[config.mk]
export PLATFORM = asap7
export DESIGN_NAME = core_mem_arbiter
export DESIGN_NICKNAME = d
export VERILOG_FILES = /design/src/rtl/core_mem_arbiter.sv
export SDC_FILE = /design/constraint.sdc
export NUM_CORES = 1
export LEC_CHECK = 0
export BUFFER_PORTS_ARGS = -buffer_cell BUFx4_ASAP7_75t_R
export CORE_AREA = 1 1 15.5 15.7
export CORNER = BC
export DETAILED_ROUTE_END_ITERATION = 10
export DIE_AREA = 0 0 16.5 16.7
export PLACE_DENSITY = 0.92
export SLEW_MARGIN = 20
export SYNTH_ARGS = -nofsm -noshare
export SYNTH_HDL_FRONTEND = slang
export SYNTH_SLANG_ARGS = --single-unit
[constraint.sdc]
# times in ps, capacitances in fF
create_clock -name i_clk -period 515 [get_ports i_clk]
set_input_delay 25.75 -clock i_clk [delete_from_list [all_inputs] [get_ports i_clk]]
set_output_delay 25.75 -clock i_clk [all_outputs]
set_load 2 [all_outputs]
[src/rtl/core_mem_arbiter.sv]
// Core memory arbiter: funnels N_REQ core-internal requesters onto one shared
// memory port and routes responses back using the source id in the low packet bits.
module core_mem_arbiter #(
  parameter int unsigned N_REQ   = 3,
  parameter int unsigned PKT_W   = 64,
  parameter int unsigned ID_W    = 2,
  parameter int unsigned MAX_OUT = 4
) (
  input  logic                   i_clk,
  input  logic                   i_rst_n,
  input  logic [N_REQ-1:0]       i_req_valid,
  input  logic [N_REQ*PKT_W-1:0] i_req_pkt,
  output logic [N_REQ-1:0]       o_req_ready,
  output logic                   o_out_req_valid,
  output logic [PKT_W-1:0]       o_out_req_pkt,
  input  logic                   i_out_req_ready,
  input  logic                   i_out_rsp_valid,
  input  logic [PKT_W-1:0]       i_out_rsp_pkt,
  output logic                   o_out_rsp_ready,
  output logic [N_REQ-1:0]       o_rsp_valid,
  output logic [PKT_W-1:0]       o_rsp_pkt,
  input  logic [N_REQ-1:0]       i_rsp_ready,
  output logic [3:0]             o_outstanding,
  output logic                   o_err_unrouted
);

  typedef enum logic {StIdle, StSend} req_state_e;
  typedef enum logic {StRIdle, StRHold} rsp_state_e;

  req_state_e        r_req_state, w_req_state_next;
  rsp_state_e        r_rsp_state, w_rsp_state_next;

  logic [ID_W-1:0]   r_last_grant;
  logic [PKT_W-1:0]  r_req_pkt;
  logic [3:0]        r_outstanding;
  logic [PKT_W-1:0]  r_rsp_pkt;
  logic [ID_W-1:0]   r_rsp_id;
  logic              r_err;

  logic [N_REQ-1:0]  w_grant_oh;
  logic              w_found;
  logic [ID_W-1:0]   w_grant_id;
  logic [PKT_W-1:0]  w_grant_pkt;
  logic              w_can_grant;
  logic              w_grant;
  logic              w_req_xfer;
  logic              w_rsp_xfer;
  logic [ID_W-1:0]   w_rsp_id;
  logic              w_rsp_routed;
  logic [N_REQ-1:0]  w_rsp_sel;
  logic              w_rsp_done;

  // Round-robin search: first pass above last_grant, second pass wraps to 0..last_grant.
  always_comb begin
    w_grant_oh = '0;
    w_found    = 1'b0;
    for (int i = 0; i < int'(N_REQ); i++) begin
      if (!w_found && (i > int'(r_last_grant)) && i_req_valid[i]) begin
        w_grant_oh[i] = 1'b1;
        w_found       = 1'b1;
      end
    end
    for (int i = 0; i < int'(N_REQ); i++) begin
      if (!w_found && (i <= int'(r_last_grant)) && i_req_valid[i]) begin
        w_grant_oh[i] = 1'b1;
        w_found       = 1'b1;
      end
    end
  end

  // Encode the one-hot grant into an id and select the matching packet slice.
  always_comb begin
    w_grant_id  = '0;
    w_grant_pkt = '0;
    for (int i = 0; i < int'(N_REQ); i++) begin
      if (w_grant_oh[i]) begin
        w_grant_id  = ID_W'(i);
        w_grant_pkt = i_req_pkt[i*PKT_W +: PKT_W];
      end
    end
  end

  // Reset is folded in so no strobe escapes while rst_n is held low.
  assign w_can_grant = i_rst_n && (r_req_state == StIdle) && (r_outstanding < 4'(MAX_OUT));
  assign w_grant     = w_can_grant && w_found;
  assign w_req_xfer  = o_out_req_valid && i_out_req_ready;
  assign w_rsp_xfer  = i_out_rsp_valid && o_out_rsp_ready;

  // Request FSM state register.
  always_ff @(posedge i_clk or negedge i_rst_n) begin
    if (!i_rst_n) r_req_state <= StIdle;
    else          r_req_state <= w_req_state_next;
  end

  // Request FSM next state: one accept, then hold until the shared port takes it.
  always_comb begin
    w_req_state_next = r_req_state;
    unique case (r_req_state)
      StIdle:  if (w_grant)         w_req_state_next = StSend;
      StSend:  if (i_out_req_ready) w_req_state_next = StIdle;
      default:                      w_req_state_next = StIdle;
    endcase
  end

  // Request FSM outputs.
  always_comb begin
    o_req_ready     = w_grant ? w_grant_oh : '0;
    o_out_req_valid = (r_req_state == StSend);
    o_out_req_pkt   = (r_req_state == StSend) ? r_req_pkt : '0;
  end

  // Capture the granted packet and remember who won for the next search.
  always_ff @(posedge i_clk or negedge i_rst_n) begin
    if (!i_rst_n) begin
      r_req_pkt    <= '0;
      r_last_grant <= ID_W'(N_REQ - 1);
    end else if (w_grant) begin
      r_req_pkt    <= w_grant_pkt;
      r_last_grant <= w_grant_id;
    end
  end

  // In-flight counter; saturates at both ends, simultaneous inc/dec cancel.
  always_ff @(posedge i_clk or negedge i_rst_n) begin
    if (!i_rst_n) begin
      r_outstanding <= '0;
    end else if (w_req_xfer && !w_rsp_xfer) begin
      if (r_outstanding < 4'(MAX_OUT)) r_outstanding <= r_outstanding + 4'd1;
    end else if (w_rsp_xfer && !w_req_xfer) begin
      if (r_outstanding != 4'd0) r_outstanding <= r_outstanding - 4'd1;
    end
  end

  assign o_outstanding = r_outstanding;

  assign w_rsp_id     = i_out_rsp_pkt[ID_W-1:0];
  assign w_rsp_routed = (int'(w_rsp_id) < int'(N_REQ));

  // One-hot select of the held response's destination.
  always_comb begin
    w_rsp_sel = '0;
    for (int i = 0; i < int'(N_REQ); i++) begin
      w_rsp_sel[i] = (int'(r_rsp_id) == i);
    end
  end

  assign w_rsp_done = |(w_rsp_sel & i_rsp_ready);

  // Response FSM state register.
  always_ff @(posedge i_clk or negedge i_rst_n) begin
    if (!i_rst_n) r_rsp_state <= StRIdle;
    else          r_rsp_state <= w_rsp_state_next;
  end

  // Response FSM next state: routed ids are held until the requester accepts.
  always_comb begin
    w_rsp_state_next = r_rsp_state;
    unique case (r_rsp_state)
      StRIdle: if (w_rsp_xfer && w_rsp_routed) w_rsp_state_next = StRHold;
      StRHold: if (w_rsp_done)                 w_rsp_state_next = StRIdle;
      default:                                 w_rsp_state_next = StRIdle;
    endcase
  end

  // Response FSM outputs.
  always_comb begin
    o_out_rsp_ready = i_rst_n && (r_rsp_state == StRIdle);
    o_rsp_valid     = (r_rsp_state == StRHold) ? w_rsp_sel : '0;
    o_rsp_pkt       = (r_rsp_state == StRHold) ? r_rsp_pkt : '0;
    o_err_unrouted  = r_err;
  end

  // Register the accepted response; unroutable ids only raise a one-cycle error.
  always_ff @(posedge i_clk or negedge i_rst_n) begin
    if (!i_rst_n) begin
      r_rsp_pkt <= '0;
      r_rsp_id  <= '0;
      r_err     <= 1'b0;
    end else begin
      r_err <= w_rsp_xfer && !w_rsp_routed;
      if (w_rsp_xfer) begin
        r_rsp_pkt <= i_out_rsp_pkt;
        r_rsp_id  <= w_rsp_id;
      end
    end
  end

endmodule

==> run summary, run 1 <==
Seq/Total Area, Yosys - 48.2%
Layout area overhead - 70.7%
Vias/cell - 7.41
# rows - 54
N_diodes - 0
GP Congestion - 0.581
Yosys reg bits - 137
Warnings from Yosys - 1
Fraction of layout cells with a size suffix above 1 - 54.9%
Drt first pass iters - 6
CTS tree - built
Max Clock Freq - 3070 MHz
Final Hold Viols - 0
Final setup vio count - 0
Worst min path class - input pin to async pin
CTS Sinks - 137
Routed length on M2 - 1.08 mm
Highest-count cells in the layout ignoring fill and taps - BUFx4 (407), BUFx2 (329), NOR2x1 (193)
Clk buf depth - 2
First-pass GRT wire length - 6.16 mm
Routed M4 length - 949 um
Post-CTS sizing - 0
Drt wl/cell - 2.71 um
Worst slew margin - 28.4%
Unrepaired setup endpoints after global routing - no
Area of the die - 276 um2
IO buf count - 406
M3 wire len - 2.17 mm
Routed vias - 12348
Clock buffer count from CTS - 17
Synth area leaders - DFFASRHQNx1 (48%), NOR2x1 (16%), AO222x2 (10%)
Initial DRC Count - 537
Routed WL - 4.52 mm
Critical path arrival - 372 ps
Max-cap viol count - 0
Die Wd - 16.5 um
Crit-path max FO - 67
Clock-pin slew on the worst setup and hold paths - 13 ps
Worst-margin pin slew - 229 ps
Final worst path period share - 63.2%
CORE AREA - 211 um2
Largest net degree at the start of global routing - 128
Initial Utilization - 51.1%
Min Clock Period, post-route - 326 ps
Die extent in y - 16.7 um
Most common cell after layout, fill and taps aside - BUFx4
Final Core Density - 87.2%
Req. time, crit path - 561 ps
Max-slew violations - 0
Vias in the first global route - 11069
Outcome - completed
HPWL after detailed placement - 2.42 mm
Post CTS Setup Buffer Count - 0
Mapped Avg Cell Area - 0.151 um2
DRC viols - 0
CP Capture Type - flip-flop
P per Cell Area - 12400 nW/um2
Worst-skew pair later-pin latency - 64 ps
Detail Route Antenna Nets - 0
Total gr overflow - 0
Mapped Cells - 715
Post-Route Skew - 4.68 ps
Root buffer cell - BUFx4
Post-Synthesis Cell Area - 108 um2
Final nets - 1812
Synth top area share - 48.2%
VDD IR max - 4320 uV
Top Ports - 407
Htree depth - 4
Post-synthesis cell type count - 28
Setup crit start kind - input pin
Critical path class - input pin to flip-flop
Setup_tns - 0 ps
Total track usage - 17.9%
Largest area contributor in the netlist - DFFASRHQNx1
Leak pwr - 94.0 nW
## worst max-delay path, cell delays in order
cell and delay [ps]:
BUFx2 10, BUFx2 12, BUFx4 35, AND4x2 47, AND3x1 46, BUFx3 44
AO222x2 41, BUFx2 16
## synth_stat cells
master	instances
NAND2x1	3
OR4x1	1
AND4x1	1
NOR2x1	193
OR2x2	1
AND3x1	6
OAI21x1	6
AND2x2	7
AO32x1	66
BUFx6f	4
AND2x4	1
BUFx2	56
BUFx3	3
AND4x2	1
DFFASRHQNx1	137
NAND3x1	1
BUFx12f	5
INVx1	77
OA21x2	1
TIEHIx1	1
AOI21x1	1
AO21x1	71
XNOR2x2	2
AO222x2	64
AND5x1	1
FAx1	1
BUFx4f	3
AOI211x1	1
## flip-flops by register name, indices dropped and copies added (netlist names)
register         cells
o_err_unrouted       1
o_out_req_valid      1
o_outstanding        4
r_last_grant         2
r_req_pkt           64
r_rsp_pkt           64
r_rsp_state          1
## layout make-up
cell class	count	area (um2)
timing repair buffer	746	67.1
sequential	137	51.9
multi-input combinational	429	46.0
fill	616	27.1
tie	137	5.99
clock buffer	18	3.60
inverter	77	3.37
tap	108	3.15
clock inverter	14	2.78
## metrics by stage
stage | instances | power (mW) | cell area [um2] | setup slack, ps | hold slack (ps)
final | 1666 | 2.28 | 184 | 189 | 2.55
after global routing | 1666 | 2.32 | 184 | 203 | -0.561
after CTS | 1603 | 2.16 | 179 | 233 | -17.0
after detailed placement | 1303 | 1.64 | 153 | 206 | 40.7
after global placement | 1300 | 1.62 | 152 | 206 | 40.5
after floorplan | 851 | 1.39 | 114 | 329 | -0.0417
## timing repair
action | in CTS | in global routing
endpoints found under the setup margin | 0 | 0
hold buffers | 268 | 61
hold endpoints to repair | 187 | 57
## cells by family (layout without fill, tap and decap cells)
kind of cell / after synthesis / in the layout / share of synthesized area, %
simple gates: 216 / 216 / 17.7
fa+ha+maj: 1 / 1 / 0.189
buf+inv: 148 / 855 / 9.24
flops: 137 / 137 / 48.2
compound gates: 210 / 210 / 24.3
xor+xnor: 2 / 2 / 0.298
other cells: 1 / 137 / 0.0406
## final timing paths
path                             startpoint                to  slack [ps]  cells after the start
max                                 i_rst_n     r_req_pkt[53]         189                      8
min                                 i_rst_n    o_err_unrouted           3                      3
max reg2reg                o_outstanding[2]     r_req_pkt[53]         216                      5
min reg2reg                o_outstanding[3]  o_outstanding[3]          49                      1
max in group asynchronous           i_rst_n     r_rsp_pkt[26]         347                      4
min in group i_clk         i_out_rsp_pkt[0]    o_err_unrouted           3                      4
## power breakdown
| part | switching [mW] | internal, mW |
|---|---|---|
| clock | 0.203 | 0.219 |
| sequential | 0.147 | 0.580 |
| combinational | 0.507 | 0.622 |
## routing by layer
| layer | track usage (%) | vias up | share of wire, % |
|---|---|---|---|
| M1 | - | 4079 | - |
| M2 | 35.1 | 6227 | 24 |
| M3 | 35.4 | 1724 | 48 |
| M4 | 11.0 | 314 | 21 |
| M5 | 7.13 | 2 | 6.8 |
| M6 | 0 | 2 | 0 |
| M7 | 0 | - | 0.11 |
No activity file was read; power rests on OpenSTA's default activity.
==> run 2, diff against run 1 <==
- CORE_AREA: 1 1 15.5 15.7 -> 1 1 16 16.2
- DIE_AREA: 0 0 16.5 16.7 -> 0 0 17 17.2
- PLACE_DENSITY: 0.92 -> 0.87
- clock period: 515 -> 330 ps (I/O delays scaled with it)
==> run 2 against run 1 <==
  * Count of clock-buffer cells in the layout unchanged
  * Clock skew is 0.11 ps higher
  * Non-clock buffer count up 103
  * Combinational power rose by 63%
  * Worst hold slack got worse by 0.47 ps
  * Wire length down 4.1%
  * Register-to-register slack worse by 140 ps
==> run summary, run 2 (same netlist as run 1, synthesis figures left out) <==
Htree depth - 4 (unchanged)
Unrepaired setup endpoints after global routing - no
Clock buffer count from CTS - 17 (unchanged)
Vias in the first global route - 10835 (-2.1%)
IO buf count - 406 (unchanged)
Req. time, crit path - 314 ps (-248 ps)
Routed vias - 12413 (+0.53%)
Root buffer cell - BUFx4
Critical path arrival - 280 ps (-91 ps)
CP Capture Type - output port
Worst-margin pin slew - 167 ps (-61.9 ps)
Post-DP Area - 153 um2 (+0.38%)
# rows - 56 (+3.7%)
Largest net degree at the start of global routing - 68 (-47%)
Die extent in y - 17.2 um (+3.0%)
Pre-CTS WS - 89.7 ps (-116 ps)
Detail Route Antenna Nets - 0 (unchanged)
Post CTS Setup Buffer Count - 0 (unchanged)
Routed WL - 4.33 mm (-4.1%)
CTS tree - built
Final Hold Viols - 0 (unchanged)
Layout area overhead - 77.4%
FF+latch area - 51.9 um2 (unchanged)
Die Wd - 17 um (+3.0%)
VDD IR max - 7950 uV (+84%)
DRC viols - 0 (unchanged)
Final hold slack - 2.09 ps (-0.467 ps)
Worst min path class - input pin to flip-flop
Crit-path max FO - 60 (-10%)
Setup crit start kind - flip-flop
Final setup vio count - 0 (unchanged)
Clk buf depth - 2 (unchanged)
P per Cell Area - 19000 nW/um2 (+53%)
Setup_tns - 0 ps (unchanged)
First-pass GRT wire length - 5.73 mm (-6.9%)
Critical-path cell list - BUFx6f, NOR2x1, BUFx4
Post-Route Skew - 4.79 ps (+0.109 ps)
Outcome - completed
Drt wl/cell - 2.44 um (-9.9%)
Fraction of layout cells with a size suffix above 1 - 57.7% (+2.8 points)
Most common cell after layout, fill and taps aside - BUFx2
Leak pwr - 98.2 nW (+4.5%)
Highest-count cells in the layout ignoring fill and taps - BUFx2 (430), BUFx4 (407), NOR2x1 (193)
Drt first pass iters - 4 (-2)
Min Clock Period, post-route - 297 ps
N_diodes - 0 (unchanged)
Final Cell Area - 191 um2 (+4.0%)
Top Ports - 407 (unchanged)
CP max stage cell - DFFASRHQNx1
Final worst path period share - 89.9%
Initial Utilization - 47.7% (-3.4 points)
Critical Path Max Stage Delay - 80 ps (+32 ps)
Max-slew violations - 0 (unchanged)
Initial DRC Count - 346 (-36%)
Max-cap viol count - 0 (unchanged)
Critical path class - flip-flop to output port
Area of the die - 292 um2 (+6.1%)
Vias/cell - 7.00 (-5.5%)
Total track usage - 15.4% (-2.5 points)
Post-CTS sizing - 0 (unchanged)
Final nets - 1915 (+5.7%)
Worst slew margin - 47.8% (+19 points)
Clock-pin slew on the worst setup and hold paths - 13 ps (about the same)
CTS Sinks - 137 (unchanged)
CORE AREA - 226 um2 (+7.2%)
Total gr overflow - 0 (unchanged)
Worst-skew pair later-pin latency - 63 ps (about the same)
Max Clock Freq - 3370 MHz
Final Worst Setup Slack - 33.2 ps (-156 ps)
GP Congestion - 0.622 (+7.0%)
HPWL after detailed placement - 2.38 mm (-1.4%)
Multi-input combinational cell area - 46.0 um2 (unchanged)
Fillers - 736 (+19%)
run 2: changes by cell type in the layout (fill, tap and decap cells not counted):
| cell | change |
|---|---|
| BUFx3 | +2 |
| BUFx6f | +2 |
| BUFx2 | +101 |
| BUFx16f | -2 |
run 2: metrics by stage:
stage	cells	total power, mW	util (%)
6_report	1773	3.63	84.6
5_1_grt	1773	3.70	84.6
4_1_cts	1612	3.41	79.4
3_5_place_dp	1311	2.55	67.9
3_3_place_gp	1311	2.53	67.9
2_1_floorplan	851	2.16	-
run 2: layout make-up:
| type | instances | share of cell area (%) |
|---|---|---|
| flip-flops and latches | 137 | 27.2 |
| multi-input cells | 429 | 24.0 |
| repair buffers | 849 | 38.9 |
| tie cells | 137 | 3.13 |
| inverters | 77 | 1.76 |
| clock buffers | 18 | 1.88 |
| well taps | 112 | 1.71 |
| clock inverters | 14 | 1.46 |
run 2: worst max-delay path: cells and delay by family (launching register included):
kind | cells | cell delay, ps
flops | 1 | 80
simple gates | 1 | 29
buf+inv | 2 | 63
run 2: per-layer routing:
layer / wire length, um / vias up / global-route usage, %
M1: - / 4285 / -
M2: 1110 / 6300 / 30.5
M3: 2190 / 1588 / 31.1
M4: 833 / 238 / 9.56
M5: 201 / 2 / 5.13
M6: 0 / 0 / 0
M7: 0 / - / 0
run 2: final timing paths:
kind	from	to	slack [ps]	cells after the start
min in group asynchronous	i_rst_n	r_rsp_pkt[1]	12	4
worst min register to register	o_outstanding[3]	o_outstanding[3]	47	1
worst max-delay path	r_rsp_state	o_rsp_pkt[6]	33	3
worst min-delay path	i_req_pkt[101]	r_req_pkt[37]	2	4
worst max register to register	o_outstanding[2]	r_req_pkt[51]	75	5
max in group asynchronous	i_rst_n	r_req_pkt[40]	259	4
run 2: power breakdown:
| part | leakage [nW] | total (mW) | switching [mW] | internal (mW) |
|---|---|---|---|---|
| Clock | 4.67 | 0.658 | 0.315 | 0.342 |
| Sequential | 15.4 | 1.14 | 0.233 | 0.904 |
| Combinational | 78.1 | 1.84 | 0.792 | 1.04 |
| Total | 98.2 | 3.63 | 1.34 | 2.29 |
run 2: what timing repair did:
item / in CTS / in global routing
hold buffers: 269 / 161
endpoints found under the setup margin: 0 / 0
endpoints found under the hold margin: 161 / 63
==> run 3, diff against run 2 <==
- CORE_AREA: 1 1 16 16.2 -> 1 1 15.5 15.7
- DIE_AREA: 0 0 17 17.2 -> 0 0 16.5 16.7
- PLACE_DENSITY: 0.87 -> 0.92
- clock period: 330 -> 360 ps (I/O delays scaled with it)
==> run 3 against run 2 <==
  * Sequential share of layout area increased by 0.55 points
  * Via count rose by 2.0%
  * Register-to-register slack improved by 17 ps
  * Final cell count down 2.4%
  * Die area down 5.8%
  * Critical path type unchanged
  * Critical endpoint is now o_rsp_pkt[37]
==> run summary, run 3 (same netlist as run 1, synthesis figures left out) <==
Worst Setup SP - r_rsp_state
Most common cell after layout, fill and taps aside - BUFx4
Top Ports - 407 (unchanged)
FF-to-FF End - r_req_pkt[39]
Reg2reg start - r_last_grant[1]
DRC viols - 0 (unchanged)
Clk buf depth - 2 (unchanged)
R2R cell count - 5 (unchanged)
Total gr overflow - 0 (unchanged)
Max-slew violations - 0 (unchanged)
Clock-pin slew on the worst setup and hold paths - 17 ps (+4 ps)
Min Clock Period, post-route - 280 ps
Die extent in y - 16.7 um (-2.9%)
Sw Ratio - 36.7% (-0.19 points)
Area of the die - 276 um2 (-5.8%)
Post-CTS sizing - 0 (unchanged)
Routed vias - 12661 (+2.0%)
Comb power frac - 50.8% (+0.2 points)
Drt first pass iters - 5 (+1)
Worst min path class - input pin to flip-flop
CP endpoint - o_rsp_pkt[37]
Worst slew margin - 35.8% (-12 points)
Total track usage - 17.8% (+2.4 points)
Crit-path max FO - 66 (+10%)
Die Wd - 16.5 um (-2.9%)
Unrepaired setup endpoints after global routing - no
Layout area overhead - 73.9%
Clock power share - 18.0% (about the same)
Final setup vio count - 0 (unchanged)
Max Clock Freq - 3570 MHz
Clock buffer count from CTS - 17 (unchanged)
HPWL after detailed placement - 2.43 mm (+1.9%)
Final Worst Setup Slack - 79.6 ps (+46.5 ps)
Highest-count cells in the layout ignoring fill and taps - BUFx4 (407), BUFx2 (393), NOR2x1 (193)
Post CTS Setup Buffer Count - 0 (unchanged)
Setup crit start kind - flip-flop
Multi-input combinational cell area - 46.0 um2 (unchanged)
GP Congestion - 0.597 (-4.1%)
Worst reg-to-reg setup slack - 92 ps (+17 ps)
CTS Sinks - 137 (unchanged)
Detail Route Antenna Nets - 0 (unchanged)
P per Cell Area - 17900 nW/um2 (-5.9%)
# rows - 54 (-3.6%)
Worst-margin pin slew - 206 ps (+38.5 ps)
Setup_tns - 0 ps (unchanged)
Worst-skew pair later-pin latency - 62 ps (about the same)
Vias/cell - 7.31 (+4.5%)
Largest net degree at the start of global routing - 94 (+38%)
Routed WL - 4.66 mm (+7.7%)
Root buffer cell - BUFx4
Final nets - 1878 (-1.9%)
Drt wl/cell - 2.69 um (+10%)
Outcome - completed
Initial DRC Count - 389 (+12%)
Max-cap viol count - 0 (unchanged)
Initial Utilization - 51.1% (+3.4 points)
VDD IR max - 7010 uV (-12%)
Final worst path period share - 77.9%
Fraction of layout cells with a size suffix above 1 - 56.7% (-0.99 points)
Critical path arrival - 262 ps (-18 ps)
Fillers - 568 (-23%)
P_int - 2.12 mW (-7.5%)
CP Capture Type - output port
Pre-CTS WS - 102 ps (+12.7 ps)
Vias in the first global route - 11027 (+1.8%)
N_diodes - 0 (unchanged)
Critical path class - flip-flop to output port
CTS Hold Bufs - 269 (unchanged)
FF+latch area - 51.9 um2 (unchanged)
Final Hold Viols - 0 (unchanged)
Leak pwr - 96.4 nW (-1.8%)
Req. time, crit path - 342 ps (+29 ps)
CORE AREA - 211 um2 (-6.7%)
IO buf count - 406 (unchanged)
Net load switching power - 1.23 mW (-8.2%)
CTS tree - built
Htree depth - 4 (unchanged)
First-pass GRT wire length - 6.12 mm (+6.7%)
Seq pwr share - 31.2% (about the same)
Post-Route Skew - 4.38 ps (-0.415 ps)
run 3: critical path, stage by stage, from the launching register on:
cell         delay (ps)
DFFASRHQNx1          60
BUFx6f               34
NOR2x1               28
BUFx4                28
run 3: worst min-delay path by stage:
stage	from	slack [ps]	endpoint	cells after the start
2_1_floorplan	i_rst_n	-8	r_last_grant[1]	0
3_3_place_gp	i_out_req_ready	33	o_out_req_valid	2
3_5_place_dp	i_out_req_ready	33	o_out_req_valid	2
4_1_cts	i_req_pkt[171]	-24	r_req_pkt[43]	2
5_1_grt	i_req_pkt[127]	0.09	r_req_pkt[63]	4
6_report	i_req_pkt[127]	3	r_req_pkt[63]	4
run 3: metrics by stage:
step	hold slack [ps]	power [mW]	std cells	area [um2]	util, %
floorplan	-7.79	1.98	851	114	-
global placement	33.0	2.32	1307	153	72.6
detailed placement	33.2	2.34	1307	153	72.6
CTS	-24.2	3.11	1607	178	84.5
global route	0.0898	3.40	1731	187	88.8
finish	3.07	3.35	1731	187	88.8
run 3: routing by layer:
layer | vias up | track usage [%] | routed length (um)
M7 | - | 0 | 0
M3 | 1777 | 35.5 | 2270
M1 | 4210 | - | -
M2 | 6375 | 35.6 | 1120
M5 | 2 | 6.57 | 287
M6 | 0 | 0 | 0
M4 | 297 | 10.3 | 982
run 3: cell type report:
| class | instances | share of cell area, % |
|---|---|---|
| tap | 108 | 1.68 |
| tie | 137 | 3.20 |
| inverter | 77 | 1.80 |
| sequential | 137 | 27.7 |
| timing repair buffer | 812 | 38.2 |
| multi-input combinational | 429 | 24.5 |
| clock buffer | 20 | 2.17 |
| clock inverter | 11 | 0.770 |
run 3: power groups by stage:
| stage | combinational, mW | clock, mW | sequential, mW |
|---|---|---|---|
| floorplan | 0.976 | 0 | 1.01 |
| global placement | 1.29 | 0 | 1.02 |
| detailed placement | 1.31 | 0 | 1.03 |
| CTS | 1.50 | 0.596 | 1.02 |
| global route | 1.73 | 0.620 | 1.05 |
| finish | 1.70 | 0.604 | 1.04 |
